--- config.mk ---
export PLATFORM = asap7
export DESIGN_NAME = sprite_collision_unit
export DESIGN_NICKNAME = d
export VERILOG_FILES = /design/src/rtl/game_pkg.sv /design/src/rtl/lowest_index_encoder.sv /design/src/rtl/sprite_collision_unit.sv
export SDC_FILE = /design/constraint.sdc
export NUM_CORES = 1
export LEC_CHECK = 0
export BUFFER_PORTS_ARGS = -buffer_cell BUFx2_ASAP7_75t_R
export CAP_MARGIN = 20
export CORE_MARGIN = 2.5
export CORE_UTILIZATION = 43
export CORNER = BC
export DETAILED_ROUTE_END_ITERATION = 16
export PLACE_DENSITY = 0.79
export SKIP_CTS_REPAIR_TIMING = 1
export SYNTH_ARGS = -nofsm -noshare
export SYNTH_HDL_FRONTEND = slang
export SYNTH_HIERARCHICAL = 1
export SYNTH_MINIMUM_KEEP_SIZE = 0
export SYNTH_SLANG_ARGS = --single-unit
--- constraint.sdc ---
# times in ps, capacitances in fF
create_clock -name clk_pix -period 223 [get_ports clk_pix]
set_input_delay 0 -clock clk_pix [delete_from_list [all_inputs] [get_ports clk_pix]]
set_output_delay 0 -clock clk_pix [all_outputs]
set_load 1 [all_outputs]
--- src/rtl/game_pkg.sv ---
// Shared game-wide constants and types for the sprite pipeline.
package game_pkg;

  localparam int SCREEN_CORDW = 16;
  localparam int H_RES        = 640;
  localparam int V_RES        = 480;
  localparam int MAX_OBJ      = 32;

  typedef logic [SCREEN_CORDW-1:0] coord_t;

endpackage : game_pkg

--- src/rtl/lowest_index_encoder.sv ---
// Combinational priority encoder: reports the lowest set bit of vec.
module lowest_index_encoder #(
  parameter  int N     = 8,
  localparam int IDX_W = (N > 1) ? $clog2(N) : 1
) (
  input  logic [N-1:0]     vec,
  output logic [IDX_W-1:0] idx,
  output logic             valid
);

  // Scan from the top down so that the lowest set index is written last and wins.
  always_comb begin
    idx   = '0;
    valid = 1'b0;
    for (int i = N - 1; i >= 0; i--) begin
      if (vec[i]) begin
        idx   = IDX_W'(i);
        valid = 1'b1;
      end
    end
  end

endmodule : lowest_index_encoder

--- src/rtl/sprite_collision_unit.sv ---
// Per-frame collision detector between the player sprite and N_OBJ obstacles.
// Accumulates overlaps over a frame and publishes them on the frame pulse.
//
// Handshake: result_valid is a one-cycle strobe with no ready/back-pressure;
// published outputs are stable from the strobe cycle until the next strobe,
// except sticky_mask, which may also change on a clear.
module sprite_collision_unit
  import game_pkg::*;
#(
  parameter  int N_OBJ    = 8,
  parameter  int CORDW    = SCREEN_CORDW,
  parameter  int STREAK_W = 8,
  localparam int IDX_W    = (N_OBJ > 1) ? $clog2(N_OBJ) : 1
) (
  input  logic                clk_pix,
  input  logic                rst,
  input  logic                en,
  input  logic                frame,
  input  logic                de,
  input  logic [CORDW-1:0]    screen_x,
  input  logic [CORDW-1:0]    screen_y,
  input  logic                player_drawing,
  input  logic [N_OBJ-1:0]    obj_drawing,
  input  logic [N_OBJ-1:0]    obj_mask,
  input  logic                clear,
  output logic                result_valid,
  output logic [N_OBJ-1:0]    hit_mask,
  output logic                hit_any,
  output logic [IDX_W-1:0]    first_idx,
  output logic [CORDW-1:0]    first_x,
  output logic [CORDW-1:0]    first_y,
  output logic [N_OBJ-1:0]    sticky_mask,
  output logic [STREAK_W-1:0] streak
);

  logic [N_OBJ-1:0]    ov;
  logic [IDX_W-1:0]    ov_idx;
  logic                ov_valid;

  logic [N_OBJ-1:0]    acc_q, acc_d;
  logic                first_seen_q, first_seen_d;
  logic [IDX_W-1:0]    sh_idx_q, sh_idx_d;
  logic [CORDW-1:0]    sh_x_q, sh_x_d;
  logic [CORDW-1:0]    sh_y_q, sh_y_d;

  logic                result_valid_q, result_valid_d;
  logic [N_OBJ-1:0]    hit_mask_q, hit_mask_d;
  logic                hit_any_q, hit_any_d;
  logic [IDX_W-1:0]    first_idx_q, first_idx_d;
  logic [CORDW-1:0]    first_x_q, first_x_d;
  logic [CORDW-1:0]    first_y_q, first_y_d;
  logic [N_OBJ-1:0]    sticky_q, sticky_d;
  logic [STREAK_W-1:0] streak_q, streak_d;

  // Overlaps of the current pixel; used directly, never registered first.
  assign ov = {N_OBJ{en & de & player_drawing}} & obj_drawing & obj_mask;

  lowest_index_encoder #(.N(N_OBJ)) u_first_enc (
    .vec   (ov),
    .idx   (ov_idx),
    .valid (ov_valid)
  );

  // Next-state: accumulate within a frame, publish and restart on the frame pulse.
  always_comb begin
    acc_d          = acc_q;
    first_seen_d   = first_seen_q;
    sh_idx_d       = sh_idx_q;
    sh_x_d         = sh_x_q;
    sh_y_d         = sh_y_q;
    result_valid_d = 1'b0;
    hit_mask_d     = hit_mask_q;
    hit_any_d      = hit_any_q;
    first_idx_d    = first_idx_q;
    first_x_d      = first_x_q;
    first_y_d      = first_y_q;
    sticky_d       = clear ? '0 : sticky_q;
    streak_d       = streak_q;

    if (frame) begin
      result_valid_d = 1'b1;
      hit_mask_d     = acc_q;
      hit_any_d      = |acc_q;
      first_idx_d    = first_seen_q ? sh_idx_q : '0;
      first_x_d      = first_seen_q ? sh_x_q   : '0;
      first_y_d      = first_seen_q ? sh_y_q   : '0;
      sticky_d       = sticky_d | acc_q;
      if (|acc_q)
        streak_d = (streak_q == '1) ? streak_q : streak_q + STREAK_W'(1);
      else
        streak_d = '0;
      // The frame cycle's own overlap opens the new frame.
      acc_d        = ov;
      first_seen_d = ov_valid;
      sh_idx_d     = ov_valid ? ov_idx   : '0;
      sh_x_d       = ov_valid ? screen_x : '0;
      sh_y_d       = ov_valid ? screen_y : '0;
    end else begin
      acc_d = acc_q | ov;
      if (!first_seen_q && ov_valid) begin
        first_seen_d = 1'b1;
        sh_idx_d     = ov_idx;
        sh_x_d       = screen_x;
        sh_y_d       = screen_y;
      end
    end
  end

  // State registers; reset wins over frame and clear.
  always_ff @(posedge clk_pix) begin
    if (rst) begin
      acc_q          <= '0;
      first_seen_q   <= 1'b0;
      sh_idx_q       <= '0;
      sh_x_q         <= '0;
      sh_y_q         <= '0;
      result_valid_q <= 1'b0;
      hit_mask_q     <= '0;
      hit_any_q      <= 1'b0;
      first_idx_q    <= '0;
      first_x_q      <= '0;
      first_y_q      <= '0;
      sticky_q       <= '0;
      streak_q       <= '0;
    end else begin
      acc_q          <= acc_d;
      first_seen_q   <= first_seen_d;
      sh_idx_q       <= sh_idx_d;
      sh_x_q         <= sh_x_d;
      sh_y_q         <= sh_y_d;
      result_valid_q <= result_valid_d;
      hit_mask_q     <= hit_mask_d;
      hit_any_q      <= hit_any_d;
      first_idx_q    <= first_idx_d;
      first_x_q      <= first_x_d;
      first_y_q      <= first_y_d;
      sticky_q       <= sticky_d;
      streak_q       <= streak_d;
    end
  end

  assign result_valid = result_valid_q;
  assign hit_mask     = hit_mask_q;
  assign hit_any      = hit_any_q;
  assign first_idx    = first_idx_q;
  assign first_x      = first_x_q;
  assign first_y      = first_y_q;
  assign sticky_mask  = sticky_q;
  assign streak       = streak_q;

endmodule : sprite_collision_unit

Word level (Yosys, flattened, before mapping)

Cells that the tools add are included.

Bits in registers: 105
Output and inout port bits: 61
Logic and storage cells: 63

$add $sub $neg: 1
Equal/unequal tests: 2
Mux-type cells: 36
Bitwise gates (word level): 6
Reductions and logical operators: 5

Operators with widths:

| cell                  | count |
|---|---|
| $mux W16              | 8 |
| $mux W8               | 5 |
| $mux W3               | 12 |
| $and A8 B8 Y8         | 2 |
| $or A8 B8 Y8          | 2 |
| $mux W1               | 11 |
| $add A8 B1 Y8 const B | 1 |
| $eq A8 B8 Y1 const B  | 1 |
| $reduce_or A8 Y1      | 1 |
| $and A1 B1 Y1         | 2 |
| $ne A2 B2 Y1 const B  | 1 |
| $reduce_and A2 Y1     | 1 |
| $reduce_bool A2 Y1    | 1 |
| $logic_and A1 B1 Y1   | 1 |
| $logic_not A1 Y1      | 1 |

Longest topological paths before layout

Word-level depth: 15
Mapped depth: 11
Depth with buffers taken out: 9

Hierarchy

Netlist, hierarchy kept.

Modules (own cells, without submodules):

| module                | times used | cells an instance | area each (µm²) | seq. area each (µm²) |
|---|---|---|---|---|
| sprite_collision_unit | 1          | 511               | 65.814          | 30.618 |
| lowest_index_encoder  | 1          | 17                | 1.443           | 0.000 |

Worst setup path before layout

OpenSTA, ideal clock, no wires.

Path type: input-to-reg
Start: in de
End: reg sh_idx_q[0]
Setup time: 15.0 ps
Arrival time: 213.9 ps
Data required time: 208.0 ps
Slack: -6.0 ps
Cell stages on the path: 11
Cells stage by stage: AND3x1 > AND3x1 > OR2x2 > OR3x2 > OR5x1 > AO21x1 > BUFx3 > BUFx6f > NOR2x1 > AO21x1 > AND2x2

RTL lines:

| item                                                  | line                                                      | source |
|---|---|---|
| start, declared                                       | sprite_collision_unit.sv:19                               | `input logic de,` |
| $and A1 B1 Y1 * (2 in a row)                          | sprite_collision_unit.sv:56                               | `assign ov = {N_OBJ{en & de & player_drawing}} & obj_drawing & obj_mask;` |
| $and A8 B8 Y8 * (2 in a row)                          | sprite_collision_unit.sv:56                               |  |
| named net ov[2]                                       | sprite_collision_unit.sv:36                               | `logic [N_OBJ-1:0] ov;` |
| $mux W1 * (3 in a row)                                | lowest_index_encoder.sv:16                                | `if (vec[i]) begin` |
| named net ov_valid                                    | sprite_collision_unit.sv:38                               | `logic ov_valid;` |
| $mux W3 / $logic_and A1 B1 Y1 (equally long branches) | sprite_collision_unit.sv:95, sprite_collision_unit.sv:100 |  |
| $mux W3 / $reduce_bool A2 Y1 (equally long branches)  | --                                                        |  |
| end signal, assigned                                  | sprite_collision_unit.sv:128                              | `sh_idx_q <= sh_idx_d;` |
| end, declared                                         | sprite_collision_unit.sv:42                               | `logic [IDX_W-1:0] sh_idx_q, sh_idx_d;` |

Mark *: on every way through the listed nets, which the timed path passes. The rest lies on a longest branch. The select of a mux whose other input is x is not followed.
A chain may end at the register's enable or synchronous reset.

Worst setup path after layout

Start: in obj_mask[3]
End: reg sh_x_q[8]

Word-level cells in the longest chain between the ends: 7

RTL lines:

| item                                                   | line                                                      | source |
|---|---|---|
| start, declared                                        | sprite_collision_unit.sv:24                               | `input logic [N_OBJ-1:0] obj_mask,` |
| $and A8 B8 Y8 *                                        | sprite_collision_unit.sv:56                               |  |
| named net ov[3]                                        | sprite_collision_unit.sv:36                               |  |
| $mux W1 * (4 in a row)                                 | lowest_index_encoder.sv:16                                |  |
| named net ov_valid                                     | sprite_collision_unit.sv:38                               |  |
| $mux W16 / $logic_and A1 B1 Y1 (equally long branches) | sprite_collision_unit.sv:96, sprite_collision_unit.sv:100 |  |
| $mux W16 / $reduce_bool A2 Y1 (equally long branches)  | --                                                        |  |
| end signal, assigned                                   | sprite_collision_unit.sv:115                              | `sh_x_q <= '0;` |
| end signal, assigned                                   | sprite_collision_unit.sv:129                              | `sh_x_q <= sh_x_d;` |
| end, declared                                          | sprite_collision_unit.sv:43                               | `logic [CORDW-1:0] sh_x_q, sh_x_d;` |

Mark *: on every way through the listed nets, which the timed path passes. The rest lies on a longest branch.

==> reports/results.txt <==
Outcome: finished, final reports clean
Reg power frac: 49.2%
CP delay by family, top: simple AND/OR/NAND/NOR gates
Post-synth top cells: DFFHQNx1 (105), NOR2x1 (85), INVx1 (69), AND2x2 (55), OA21x2 (47)
Clock Sinks: 105
Die ar.: 306.5 um2
Startpoint Class: primary input
Pre-antenna DRT Iters: 4
Starting Density: 44.57%
Async SR Flop Fraction: 0%
Post-Syn Nets: 583
Maximum number of pins on one net before global-route repair: 68
Syn Inst Count: 528
Worst-margin pin slew: 148.1 ps
Antenna fix cells: 0
Die height: 17.51 um
Headroom to the max-slew limit: 53.73%
Max rail drop VDD: 0.005180 V
Routed M4 length: 145 um
Pwr dens: 16790 mW/mm2
Final setup viols: 0
Arr. time, crit path: 233 ps
Critical path endpoint category: flop
Synth top area share: 45.52%
Slowest Stage Delay on Critical Path: 37 ps
GR Overflow Total: 0
CP dominant cell by count: BUFx2
Count of cell types in the netlist: 30
Final slew viol count: 0
Drt drc: 0
Proportion of layout cells with a drive suffix above 1: 51.61%
Maxcap violations: 0
Root Buffer: BUFx4
Sw Ratio: 24.85%
Number of synthesized register bits: 105
Clock Latency Late Sink: 51 ps
Total CTS buffers: 9
First-pass GRT wire length: 2.250 mm
Clk network pwr share: 36.7%
# nets final: 825
WP buf/inv: 5
Die W: 17.51 um
Post-synth top area cell: DFFHQNx1
Storage element area: 30.62 um2
Ports: 116
Port bufs: 115
Worst-path clk slew: 23 ps
Detailed-route vias per instance: 6.120
Worst-path cell chain: BUFx2 -> BUFx2 -> BUFx2 -> AND3x1 -> OR2x2 -> OR3x2 -> OR5x1 -> AO21x1 -> BUFx6f -> NOR2x1 -> AO21x1 -> BUFx2 -> AND2x2
Crit path time final: 190.5 ps
Largest cells by area after synthesis: DFFHQNx1 (46%), NOR2x1 (11%), AND2x2 (7.2%)
M2 Wirelength: 535 um
FP Rows: 45
CTS tree: done
DP Worst Slack: -1.080 ps
Yosys warns: 33
Cell with the most instances after synthesis: DFFHQNx1
Detailed Route WL: 1.590 mm
Fill count: 744
Syn avg cell area: 0.1274 um2
RSZ-0062 raised after global routing: no
WHS: 3.389 ps
Routability Congestion: 0.5346
Multi-input combinational cell area: 30.69 um2
H-tree levels: 3
Vias: 5294
Critical Path RT: 266 ps
Tightest Hold Check Type: in -> reg
Initial DRC Count: 87
Final worst-path cycle share: 85.42%
Gate power share: 14.1%
Post-Route Setup TNS: 0 ps
P_sw: 374.3 uW
Leakage dissipation: 57.99 nW
Crit Path Category: in -> reg
Final hold vios: 0
ANT nets after route: 0
HPWL after DPL: 1.089 mm
Reg2reg setup slack: 43 ps
Total global-route track usage: 5.748%
Vias in the first global route: 4547
Layout area overhead: 33.40%
Wire per inst: 1.838 um
Fin worst setup slack: 32.51 ps
Dpl cell area: 77.06 um2
Ys flop type: DFFHQNx1
Sequential share of the synthesized area: 45.52%
Final Cell Area: 89.73 um2
Area of the mapped netlist: 67.26 um2
Clk buf depth: 2
Slowest cell on crit path: OR5x1
Critical path fanouts, max: 17
Core Box Area: 150.9 um2
F_max: 5.250 GHz
Int Pwr: 1.132 mW
Post-Route Skew: 4.235 ps
Wire length on M3: 781 um
## path summary, 6_finish.rpt
check / start / to / depth (start not counted)
max: obj_mask[3] / sh_x_q[8] / 13
min reg2reg: hit_any / hit_any / 2
max reg2reg: streak[2] / streak[3] / 4
min: frame / streak[6] / 5
## layer usage
layer  part of all wire [%]  GRT usage [%]  vias up
M3                       49          11.23      254
M4                      9.1          2.884      103
M2                       34          10.51     2754
M6                        0              0        0
M7                        0              0        -
M1                        -              -     2183
M5                      8.1          3.666        0
## final cells by class
class,count,area share (%)
inverters,70,3.429
well taps,90,2.925
clock buffers,12,2.486
repair buffers,265,22.16
clock inverters,4,0.6662
flip-flops and latches,105,34.12
multi-input cells,319,34.21
## state kept, by name, summed over array words and instances (netlist names)
name          flops
result_valid      1
sh_idx_q          3
sticky_mask       8
acc_q             8
first_y          16
first_x          16
hit_any           1
sh_y_q           16
first_idx         3
first_seen_q      1
streak            8
sh_x_q           16
hit_mask          8
## cell families after synthesis
family                 Yosys count  share of synthesized area (%)
buffers and inverters          104                          8.866
DFF                            105                          45.52
and+or+nand+nor                201                          26.66
AOI/OAI and AO/OA              118                          18.95
## worst min-delay path, delay by kind of cell
kind                   cells  cell delay [ps]
AOI/OAI and AO/OA          2               19
buffers and inverters      3               44
## cell usage in the layout, fill, tap and decap left out
cell and count:
BUFx2 250, DFFHQNx1 105, NOR2x1 85, INVx1 69, AND2x2 55, OA21x2 47, AO21x1 39, OR3x1 21
OAI22x1 17, AND3x1 11, OR2x2 11, BUFx4 9, BUFx3 9, OR4x1 7, BUFx6f 6, AND4x1 4
AOI21x1 3, AO32x1 3, AO221x1 3, BUFx24 3, AOI211x1 2, AND5x1 2, OAI21x1 2, INVx5 2
AND3x2 1, INVx2 1, NAND2x1 1, OR2x6 1, OA31x2 1, INVx3 1, CKINVDCx5p33 1, OA211x2 1
OR3x2 1, OR5x1 1
## through the flow
| stage | power [mW] | util, % | std cells |
|---|---|---|---|
| after detailed placement | 0.9267 | 51.06 | 714 |
| after global placement | 0.9252 | 51.06 | 714 |
| after global routing | 1.540 | 59.46 | 865 |
| after CTS | 1.453 | 52.94 | 730 |
| final | 1.506 | 59.46 | 865 |
| after floorplan | 0.8918 | - | 528 |
## power by group through the flow
| stage | clock network [mW] | logic (mW) | registers (mW) |
|---|---|---|---|
| finish | 0.553 | 0.212 | 0.742 |
| floorplan | 0 | 0.122 | 0.770 |
| CTS | 0.556 | 0.156 | 0.742 |
| global route | 0.576 | 0.221 | 0.743 |
| global placement | 0 | 0.155 | 0.771 |
| detailed placement | 0 | 0.156 | 0.771 |
(Power assumes the default switching activity.)
